### config.mk
export PLATFORM = ihp-sg13g2
export DESIGN_NAME = tone_scheduler_flat
export DESIGN_NICKNAME = d
export VERILOG_FILES = /design/src/rtl/tone_scheduler_if.sv /design/src/rtl/tone_scheduler.sv /design/src/flat_wrapper.sv
export SDC_FILE = /design/constraint.sdc
export NUM_CORES = 1
export LEC_CHECK = 0
export ABC_AREA = 1
export BUFFER_PORTS_ARGS = -buffer_cell sg13g2_buf_2
export CAP_MARGIN = 20
export CORE_ASPECT_RATIO = 1.25
export CORE_MARGIN = 18
export CORE_UTILIZATION = 35
export DETAILED_ROUTE_END_ITERATION = 6
export PLACE_DENSITY_LB_ADDON = 0.05
export SLEW_MARGIN = 10
export SYNTH_ARGS = -nofsm -noshare
export SYNTH_HDL_FRONTEND = slang
export SYNTH_SLANG_ARGS = --single-unit
### constraint.sdc
create_clock -name clk -period 5.18 [get_ports clk]
set_clock_uncertainty 0.1 [all_clocks]
set_input_delay 0.259 -clock clk [delete_from_list [all_inputs] [get_ports clk]]
set_output_delay 0.259 -clock clk [all_outputs]
set_load 0.05 [all_outputs]
### src/rtl/tone_scheduler_if.sv
// Note-source / tone-generator bus for tone_scheduler.
// Carries the three source requests (manual, learn, AutoPlay) with their
// note/octave codes, and the scheduler's registered outputs toward the
// tone generator.
//   master : note-source side (drives requests, observes grant/tone)
//   slave  : scheduler side (samples requests, drives grant/tone)
interface tone_scheduler_if;
    logic       man_req;
    logic [3:0] man_note;
    logic [1:0] man_octave;
    logic       lrn_req;
    logic [3:0] lrn_note;
    logic [1:0] lrn_octave;
    logic       auto_req;
    logic [3:0] auto_note;
    logic [1:0] auto_octave;
    logic [2:0] grant;        // one-hot {auto, lrn, man}
    logic [3:0] tone_note;
    logic [1:0] tone_octave;
    logic       tone_en;
    logic       gap_active;

    modport master (
        output man_req, man_note, man_octave,
        output lrn_req, lrn_note, lrn_octave,
        output auto_req, auto_note, auto_octave,
        input  grant, tone_note, tone_octave, tone_en, gap_active
    );

    modport slave (
        input  man_req, man_note, man_octave,
        input  lrn_req, lrn_note, lrn_octave,
        input  auto_req, auto_note, auto_octave,
        output grant, tone_note, tone_octave, tone_en, gap_active
    );
endinterface

### src/rtl/tone_scheduler.sv
// Shares one tone generator between manual keyboard, learn-mode guide and
// AutoPlay. Fixed priority man > lrn > auto, the owner holds until it drops
// its request or a higher-priority source asks, and every ownership change
// passes through a GAP_CYCLES-long silence so the speaker never glitches.
// Ports:
//   clk   : system clock
//   reset : asynchronous active-low reset
//   bus   : tone_scheduler_if.slave (requests in, registered grant/tone out)
module tone_scheduler #(
    parameter int GAP_CYCLES = 100000,
    parameter int CNT_W      = 17
) (
    input  logic              clk,
    input  logic              reset,
    tone_scheduler_if.slave   bus
);
    typedef enum logic [1:0] {S_IDLE, S_OWN, S_GAP} state_t;

    state_t           r_state,  w_state_nxt;
    logic [2:0]       r_grant,  w_grant_nxt;
    logic [3:0]       r_note,   w_note_nxt;
    logic [1:0]       r_oct,    w_oct_nxt;
    logic             r_en,     w_en_nxt;
    logic             r_gap,    w_gap_nxt;
    logic [CNT_W-1:0] r_cnt,    w_cnt_nxt;

    logic [2:0] w_req;
    logic [2:0] w_win;
    logic       w_own_req;
    logic       w_preempt;
    logic [2:0] w_sel;

    assign w_req = {bus.auto_req, bus.lrn_req, bus.man_req};
    assign w_win = bus.man_req ? 3'b001 :
                   bus.lrn_req ? 3'b010 :
                   bus.auto_req ? 3'b100 : 3'b000;

    assign w_own_req = |(r_grant & w_req);
    // Grant is one-hot with lower bits = higher priority, so grant-1 masks
    // exactly the sources allowed to preempt the current owner.
    assign w_preempt = |(w_req & (r_grant - 3'd1));

    always_comb begin
        w_state_nxt = r_state;
        w_cnt_nxt   = r_cnt;
        w_gap_nxt   = 1'b0;
        w_sel       = 3'b000;
        w_grant_nxt = 3'b000;
        w_note_nxt  = 4'd0;
        w_oct_nxt   = 2'd0;
        w_en_nxt    = 1'b0;

        case (r_state)
            S_IDLE: begin
                if (|w_req) begin
                    w_state_nxt = S_OWN;
                    w_sel       = w_win;
                end
            end
            S_OWN: begin
                if (!w_own_req || w_preempt) begin
                    w_state_nxt = S_GAP;
                    w_gap_nxt   = 1'b1;
                    w_cnt_nxt   = CNT_W'(GAP_CYCLES - 1);
                end else begin
                    w_sel = r_grant;
                end
            end
            S_GAP: begin
                // Requests are ignored until the count expires; whatever is
                // asserted at that edge is arbitrated fresh.
                if (r_cnt == '0) begin
                    if (|w_req) begin
                        w_state_nxt = S_OWN;
                        w_sel       = w_win;
                    end else begin
                        w_state_nxt = S_IDLE;
                    end
                end else begin
                    w_cnt_nxt = r_cnt - CNT_W'(1);
                    w_gap_nxt = 1'b1;
                end
            end
            default: w_state_nxt = S_IDLE;
        endcase

        w_grant_nxt = w_sel;
        if (w_sel[0]) begin
            w_note_nxt = bus.man_note;
            w_oct_nxt  = bus.man_octave;
        end else if (w_sel[1]) begin
            w_note_nxt = bus.lrn_note;
            w_oct_nxt  = bus.lrn_octave;
        end else if (w_sel[2]) begin
            w_note_nxt = bus.auto_note;
            w_oct_nxt  = bus.auto_octave;
        end
        // A granted rest keeps ownership but silences the generator.
        w_en_nxt = (w_sel != 3'b000) && (w_note_nxt != 4'd0);
    end

    always_ff @(posedge clk or negedge reset) begin
        if (!reset) begin
            r_state <= S_IDLE;
            r_grant <= 3'b000;
            r_note  <= 4'd0;
            r_oct   <= 2'd0;
            r_en    <= 1'b0;
            r_gap   <= 1'b0;
            r_cnt   <= '0;
        end else begin
            r_state <= w_state_nxt;
            r_grant <= w_grant_nxt;
            r_note  <= w_note_nxt;
            r_oct   <= w_oct_nxt;
            r_en    <= w_en_nxt;
            r_gap   <= w_gap_nxt;
            r_cnt   <= w_cnt_nxt;
        end
    end

    assign bus.grant       = r_grant;
    assign bus.tone_note   = r_note;
    assign bus.tone_octave = r_oct;
    assign bus.tone_en     = r_en;
    assign bus.gap_active  = r_gap;
endmodule

### src/flat_wrapper.sv
// flat-port wrapper written by rule: the top's interface ports become plain ports
module tone_scheduler_flat 
#(
    parameter int GAP_CYCLES = 100000,
    parameter int CNT_W      = 17
)
  (clk, reset, bus_man_req, bus_man_note, bus_man_octave, bus_lrn_req, bus_lrn_note, bus_lrn_octave, bus_auto_req, bus_auto_note, bus_auto_octave, bus_grant, bus_tone_note, bus_tone_octave, bus_tone_en, bus_gap_active);
  tone_scheduler_if bus_i ();
  input  logic clk;
  input  logic reset;
  input wire logic [$bits(bus_i.man_req)-1:0] bus_man_req;
  input wire logic [$bits(bus_i.man_note)-1:0] bus_man_note;
  input wire logic [$bits(bus_i.man_octave)-1:0] bus_man_octave;
  input wire logic [$bits(bus_i.lrn_req)-1:0] bus_lrn_req;
  input wire logic [$bits(bus_i.lrn_note)-1:0] bus_lrn_note;
  input wire logic [$bits(bus_i.lrn_octave)-1:0] bus_lrn_octave;
  input wire logic [$bits(bus_i.auto_req)-1:0] bus_auto_req;
  input wire logic [$bits(bus_i.auto_note)-1:0] bus_auto_note;
  input wire logic [$bits(bus_i.auto_octave)-1:0] bus_auto_octave;
  output wire logic [$bits(bus_i.grant)-1:0] bus_grant;
  output wire logic [$bits(bus_i.tone_note)-1:0] bus_tone_note;
  output wire logic [$bits(bus_i.tone_octave)-1:0] bus_tone_octave;
  output wire logic [$bits(bus_i.tone_en)-1:0] bus_tone_en;
  output wire logic [$bits(bus_i.gap_active)-1:0] bus_gap_active;
  assign bus_i.man_req = bus_man_req;
  assign bus_i.man_note = bus_man_note;
  assign bus_i.man_octave = bus_man_octave;
  assign bus_i.lrn_req = bus_lrn_req;
  assign bus_i.lrn_note = bus_lrn_note;
  assign bus_i.lrn_octave = bus_lrn_octave;
  assign bus_i.auto_req = bus_auto_req;
  assign bus_i.auto_note = bus_auto_note;
  assign bus_i.auto_octave = bus_auto_octave;
  assign bus_grant = bus_i.grant;
  assign bus_tone_note = bus_i.tone_note;
  assign bus_tone_octave = bus_i.tone_octave;
  assign bus_tone_en = bus_i.tone_en;
  assign bus_gap_active = bus_i.gap_active;
  tone_scheduler #(.GAP_CYCLES(GAP_CYCLES), .CNT_W(CNT_W)) u_core (.clk(clk), .reset(reset), .bus(bus_i));
endmodule
* After elaboration in Yosys (flattened, before gate mapping) *
Cells that the tools add are included.

cells by class
  $add $sub $neg = 2
  equal/unequal tests = 6
  multiplexer cells = 24
  bitwise operators = 2
  reductions and logical operators = 13

operators with widths
  cell                                                   number
  2-to-1 mux 17 bit                                      2
  one-hot mux 17 bit (2 select lines)                    1
  2-to-1 mux 3 bit                                       6
  zero test 17 bit                                       1
  subtractor 17 x 1 -> 17 bit, second input constant     1
  2-to-1 mux 2 bit                                       6
  2-to-1 mux 4 bit                                       3
  one-hot mux 3 bit (3 select lines)                     1
  OR reduction 3 bit                                     3
  bitwise AND 3 bit                                      2
  inequality test 2 x 1 -> 1 bit, second input constant  3
  one-hot mux 2 bit (3 select lines)                     1
  AND reduction 3 bit                                    2
  nonzero test 4 bit                                     1
  2-to-1 mux 1 bit                                       3
  nonzero test 3 bit                                     1
  subtractor 3 x 1 -> 3 bit, second input constant       1
  == test 2 x 1 -> 1 bit, second input constant          1
  == test 2 bit, second input constant                   1
  zero test 2 bit                                        1
  inequality test 2 bit, second input constant           1
  one-hot mux 1 bit (2 select lines)                     1
  nonzero test 2 bit                                     1
  logical AND 1 bit                                      1
  2 further kinds                                        2

word-level totals
  register bits after elaboration = 30
  bits of input ports = 23
  word-level logic and storage cells = 54

* Depth between registers and ports, before layout *
Gate-level depths: netlist (run 1).

  depth after elaboration = 11
  gate-level depth with buffers = 15

* Worst setup path after synthesis (run 1) *
No wires, ideal clock.

  kind = register to register
  from = register u_core.r_cnt[4]
  to = register u_core.r_cnt[5]
  setup time = 0.117 ns
  arrival time = 1.617 ns
  data required time = 4.963 ns
  path slack = 3.347 ns
  cell stages (with the launch flop) = 13
  path through = dfrbpq_1 > inv_8 > nand4_1 > nor3_2 > nand4_1 > nor3_2 > nand4_1 > nand2_1 > inv_4 > nor2_1 > buf_4 > a21o_1 > a21o_1

on the way
  cells in the longest elaborated chain, start to end = 3
  elaborated cells on any way between the ends = 6
  those cells by class = 1 x add/sub; 1 x eq/ne; 2 x mux; 2 x reduce/logical

ends and longest elaborated chain
  item                                                                               RTL line                                    RTL
  from (decl)                                                                        tone_scheduler.sv:25                        logic [CNT_W-1:0] r_cnt, w_cnt_nxt;
  from (signal assigned)                                                             tone_scheduler.sv:118                       r_cnt <= w_cnt_nxt;
  subtractor 17 x 1 -> 17 bit / zero test 17 bit (equally long branches)             tone_scheduler.sv:80, tone_scheduler.sv:72
  2-to-1 mux 17 bit / inequality test 2 bit (equally long branches)                  n/a
  one-hot mux 17 bit (2 select lines) / AND reduction 3 bit (equally long branches)  n/a

Parallel ways exist; a longest one is shown, timed or not. The select of a mux whose other input is x is not followed.
A chain may end at the register's enable or synchronous reset.

* Final worst setup path (run 1) *
  from = register u_core.r_cnt[0]
  to = register u_core.r_cnt[5]

The elaborated chain is that of the path after synthesis.

==> results of run 1 <==
layer usage:
metal   up-vias  part of all wire (%)  routed length [um]  GRT usage, %
Metal5        -                     0                   0             0
Metal3       21                    41                2130         7.148
Metal1      715                     -                   -             -
Metal4        0                   1.6                  82             0
Metal2      619                    58                3025         14.43
final cells by class:
| cell class | count | area (sq um) |
|---|---|---|
| inverters | 30 | 186.9 |
| multi-input cells | 122 | 1107 |
| repair buffers | 39 | 342.9 |
| flip-flops and latches | 30 | 1470 |
| clock buffers | 9 | 130.6 |
| fillers | 521 | 4536 |
| clock inverters | 2 | 10.89 |
synth_stat cells, types with 3 or more instances:
| cell | number |
|---|---|
| a21o_1 | 5 |
| a21oi_1 | 11 |
| a22oi_1 | 5 |
| dfrbpq_1 | 30 |
| inv_1 | 25 |
| inv_2 | 3 |
| nand2_1 | 25 |
| nand2b_1 | 3 |
| nand3_1 | 11 |
| nand4_1 | 3 |
| nor2_1 | 19 |
| nor2_2 | 6 |
| nor2b_1 | 7 |
| nor3_1 | 6 |
| o21ai_1 | 11 |
state kept, by name (all words and copies together) (netlist names):
name / cells
u_core.r_state: 2
u_core.bus.grant: 3
u_core.bus.tone_octave: 2
u_core.bus.gap_active: 1
u_core.bus.tone_note: 4
u_core.bus.tone_en: 1
u_core.r_cnt: 17
worst register-to-register path: stages, from the launching register on:
cell,delay (ps)
dfrbpq_1,190
nor2_2,80
nand4_1,200
nor3_2,150
nand4_1,240
nor3_2,180
nand4_1,220
nand2_1,200
inv_4,70
nor2_1,190
buf_1,190
a21o_1,120
a21o_1,100
metrics by stage:
stage / power, uW / cell area, sq um / hold slack (ps)
floorplan: 553.4 / 2778 / 167.8
global placement: 613.6 / 3106 / 204.2
detailed placement: 617.5 / 3106 / 201.2
CTS: 736.0 / 3248 / 104.9
global route: 769.9 / 3248 / 100.6
finish: 728.2 / 3248 / 112.9
logic make-up after synthesis:
kind of cell | after synthesis | synth area share [%]
buffers and inverters | 31 | 7.251
and+or+nand+nor | 89 | 27.89
DFF | 30 | 52.91
AOI/OAI and AO/OA | 33 | 11.95
how the worst max path moves through the flow:
stage / to / slack, ps
3_3_place_gp: u_core.r_cnt[5] / 3050
3_5_place_dp: u_core.r_cnt[5] / 2900
4_1_cts: u_core.r_cnt[5] / 2880
6_report: u_core.r_cnt[5] / 2850
2_1_floorplan: u_core.r_cnt[5] / 3350
5_1_grt: u_core.r_cnt[5] / 2600
power breakdown:
group	switching, uW	total (uW)	internal, uW
clock	52.3	117	64.4
sequential	13.3	388	375
combinational	156	223	67.0
total	221	728	507
==> out/results.ini, run 1 <==
[cells_and_area]
layout-drive-gt1-share_pct=25.86
final_common_cell=buf_2
layout_common_cells=buf_2 (33), dfrbpq_1 (30), inv_1 (27), nand2_1 (25), nor2_1 (19)
fin_nets=255
syn2layout_area_growth_pct=16.92
fin_cells=232
fin_util_pct=41.72
antennaDiodeCount=0

[logic_synthesis]
yosysWarnings=1
syn_area_sq_um=2778
synth.distinct_cells=25
synth_top_area_cell=dfrbpq_1
synth_seq_area_share_pct=52.91
postSynthCellCount=183
ys_seq_elements=30
synth_ff_type=dfrbpq_1
synth_nets=206
synth_top_cell_area_share_pct=52.91
synth.avg_cell_area_sq_um=15.18
synthTopCellsByArea=dfrbpq_1 (53%), nand2_1 (6.5%), nor2_1 (5.0%)

[clock_tree]
clock-root-buffer=buf_4
clk_pin_slew_ps=30
holdBufCountCts=0
cts_made_buffers=9
cts_max_path_buffers=2
htree_levels=3
clock_latency_ps=220
ctsResizeCount=0
clock_sinks=30
cts_setup_buffers=0
cts_tree=done

[route]
first_iter_violations=46
routed_via_density=5.841
drtAntennaViolNets=0
drt_wl_total_mm=5.238
dr.pass1.iters=4
drc=0
vias=1355
wl_per_cell_um=22.58

[floorplanning]
start_util_pct=35.69
core_area_sq_um=7784
nWellTaps=0
die_w_um=115.7
dieArea_sq_um=15690
die_h_um=135.6
ios=34
row_count=26

[setup_path]
path_cells=nor2_2 -> nand4_1 -> nor3_2 -> nand4_1 -> nor3_2 -> nand4_1 -> nand2_1 -> inv_4 -> nor2_1 -> buf_1 -> a21o_1 -> a21o_1
worst_setup_path_start_kind=register
worst-endpoint-required_ps=5180
criticalPathCategory=reg -> reg
crit_path_top_delay_cell=nand4_1
critPathMaxStageDelay_ps=240
cp_top_family=simple AND/OR/NAND/NOR gates
crit_buf_inv=2
rrSetupSlack_ps=2850
r2r_start=u_core.r_cnt[0]
rr_worst_depth=12
critPathMostFrequentCell=nand4_1
startpoint=u_core.r_cnt[0]
cp.depth=12
cp_max_fo=6
reg2reg_to=u_core.r_cnt[5]
worstPathArrival_ps=2330
cp-end-kind=register

[sta]
slew_violations=0
rsz0062_at_grt=false
hold_viol_final=0
fmax_mhz=429.3
tightest_slew_ps=244.9
max_slew_margin_pct=90.23
worst_slack_ps=2851
finalCritPeriodShare_pct=44.97
drv_fanout=0
setup_viol=0
min_period_ps=2329
finalSetupTns_ps=0

[global_routing]
grt_overflow=0
grt_pass1_wl_mm=8.647
grtUsageTotal_pct=5.104
first_global_vias=1408
antenna_found_initial=0
grt_max_degree=9

[pwr]
peakVddDrop_v=0.001058
power_density_nw_per_um2=224.2
leakage_uw=0.2930

[worst_hold_path]
whs_path_depth=3
hold_path_end=u_core.bus.tone_octave[0]
min-delay-start=bus_man_octave[0]
worstHoldPathType=in -> reg

[place]
dpl.cell_count=221
routabilityCongestion=0.5421
port_buffers=33
pre_cts_ws_ps=2896
dp_hpwl_mm=4.230

[run_status]
status=finished clean

[flow_run]
max-cap-violations=0

Power figures use the tool's default switching activity.
==> inputs of run 2 (changes only) <==
- ABC_AREA: 1 -> 0
- clock period: 5.18 -> 2.3 ns (I/O delays scaled with it)
==> run 2 against run 1 <==
  * Cell count increased by 0.43%
  * Synthesized area increased by 4.4%
  * Critical endpoint is now u_core.bus.tone_note[0]
  * Sequential power increased by 130%
  * Synthesized cell count decreased by 3.3%
  * Die area increased by 3.1%
  * Register-to-register slack got worse by 2500 ps
  * Sequential share of layout area decreased by 3.1 points
  * Hold slack got worse by 93 ps
==> out/results.ini, run 2 <==
[worst_hold_path]
min-delay-start=bus_lrn_octave[1]
hold_path_end=u_core.bus.tone_octave[1]
worstHoldPathType=in -> reg
whs_path_depth=3

[clock_tree]
htree_levels=3
cts_max_path_buffers=2
cts_tree=done
clock_latency_ps=230
clock-root-buffer=buf_4
clock_sinks=30
clk_pin_slew_ps=40
ctsResizeCount=0
cts_made_buffers=9

[floorplanning]
die_w_um=117.4
die_h_um=137.8
row_count=26
start_util_pct=36.37
dieArea_sq_um=16170
ios=34
core_area_sq_um=7972
nWellTaps=0

[route]
wl_metal4_um=266
wl_metal3_mm=2.231
dr.pass1.iters=4
vias=1470
first_iter_violations=91
routed_via_density=6.309
wl_per_cell_um=25.35
drt_wl_total_mm=5.906
drc=0
drtAntennaViolNets=0
wl_metal2_mm=3.409

[pwr]
leakage_uw=0.2985
peakVddDrop_v=0.003290
power_density_nw_per_um2=499.8
power.total_uw=1743

[sta]
tightest_slew_ps=338.6
fmax_mhz=505.7
drv_fanout=0
finalCritPeriodShare_pct=85.97
rsz0062_at_grt=false
slew_violations=0
finalSetupTns_ps=0
max_slew_margin_pct=86.50
timing.hold.ws_ps=19.48
setup_viol=0
hold_viol_final=0
min_period_ps=1977

[logic_synthesis]
synth_ff_type=dfrbpq_1
synth.distinct_cells=29
yosysWarnings=1
syn_area_sq_um=2899
synth_top_cell_area_share_pct=50.69
synth.avg_cell_area_sq_um=16.38
synth_common_cells=dfrbpq_1 (30), o21ai_1 (21), inv_1 (12)
synthTopCellsByArea=dfrbpq_1 (51%), o21ai_1 (6.6%), a21oi_1 (3.1%)
postSynthCellCount=177
yosysMostFrequentCell=dfrbpq_1
ys_seq_elements=30
synth_top_area_cell=dfrbpq_1
synth_seq_area_share_pct=50.69
synth_nets=200

[cells_and_area]
largest_reg_flops=17
fin_nets=256
regMostFlops=u_core.r_cnt
antennaDiodeCount=0
layout_common_cells=buf_2 (33), dfrbpq_1 (30), o21ai_1 (21), inv_1 (14)
final_common_cell=buf_2
fin_util_pct=43.74
syn2layout_area_growth_pct=20.28
final_area_sq_um=3487
layout-drive-gt1-share_pct=21.03

[setup_path]
rrSetupSlack_ps=320
cp-end-kind=register
criticalPathCategory=reg -> reg
reg2reg_to=u_core.bus.tone_note[0]
worst_setup_path_start_kind=register
r2r_start=u_core.bus.grant[0]
cp_max_fo=8
worst-endpoint-required_ps=2310
rr_worst_depth=8
worstPathArrival_ps=1980

[global_routing]
grt_overflow=0
grtUsageTotal_pct=5.476
grt_pass1_wl_mm=9.460
first_global_vias=1452
grt_max_degree=9
antenna_found_initial=0

[place]
port_buffers=33
routabilityCongestion=0.5340
dp_hpwl_mm=4.521
dpl-instance-area_sq_um=3166

[flow_run]
max-cap-violations=0

[run_status]
status=finished clean

run 2: changes by cell type in the layout (fill, tap and decap cells not counted), sizes merged, moves of 5 or more:
| cell | before | now |
|---|---|---|
| nor2b | 8 | 3 |
| nor2 | 25 | 11 |
| or4 | 0 | 5 |
| o21ai | 11 | 21 |
| and2 | 0 | 7 |
| inv | 32 | 16 |
| a221oi | 0 | 6 |
| dlygate4sd3 | 0 | 11 |
| nand2 | 27 | 10 |
| nand2b | 3 | 11 |
run 2: per-layer routing:
layer / up-vias / GRT usage [%] / share of wire (%)
Metal1: 762 / - / -
Metal3: 53 / 7.447 / 38
Metal4: 0 / 0.1158 / 4.5
Metal5: - / 0 / 0
Metal2: 655 / 15.34 / 58
run 2: layout make-up:
type,count,area (sq um)
multi-input combinational,125,1248
clock inverter,2,10.89
inverter,14,83.46
timing repair buffer,53,544.3
clock buffer,9,130.6
sequential,30,1470
fill,494,4485
run 2: repair_timing:
| item | in CTS | in global routing |
|---|---|---|
| endpoints found under the hold margin | 7 | 1 |
| setup buffers | 0 | 0 |
| setup endpoints to repair | 0 | 0 |
| hold buffers | 9 | 2 |
run 2: logic make-up (layout without fill, tap and decap cells):
kind of cell	Yosys count	count (layout)	synth area share, %
flip-flops	30	30	50.69
AO/OA/AOI/OAI	47	47	16.76
AND/OR/NAND/NOR	77	77	25.66
buffers and inverters	22	78	6.258
multiplexers	1	1	0.6258
run 2: worst max-delay path by stage:
| stage | start | end |
|---|---|---|
| 4_1_cts | u_core.bus.grant[0] | u_core.bus.tone_note[2] |
| 5_1_grt | u_core.bus.grant[0] | u_core.bus.tone_note[0] |
| 6_report | u_core.bus.grant[0] | u_core.bus.tone_note[0] |
| 3_3_place_gp | u_core.bus.grant[0] | u_core.bus.tone_en |
| 3_5_place_dp | u_core.bus.grant[0] | u_core.bus.tone_en |
| 2_1_floorplan | u_core.bus.grant[0] | u_core.bus.tone_en |
run 2: stage by stage:
stage / cells / setup WS [ps]
after global placement: 211 / 590.8
after global routing: 233 / 161.4
after detailed placement: 211 / 532.1
after CTS: 231 / 348.8
after floorplan: 177 / 730.7
final: 233 / 322.6
run 2: power by group:
part,internal (uW),switching (uW)
combinational,208,362
clock,145,128
sequential,852,47.0
total,1210,537
run 2: critical path: stages, from the launching register on:
cell and delay, ps:
dfrbpq_1 240, nand2b_1 120, o21ai_1 70, a221oi_1 300, o21ai_1 250, buf_1 190, a21oi_1 90, a22oi_1 90
dlygate4sd3_1 400
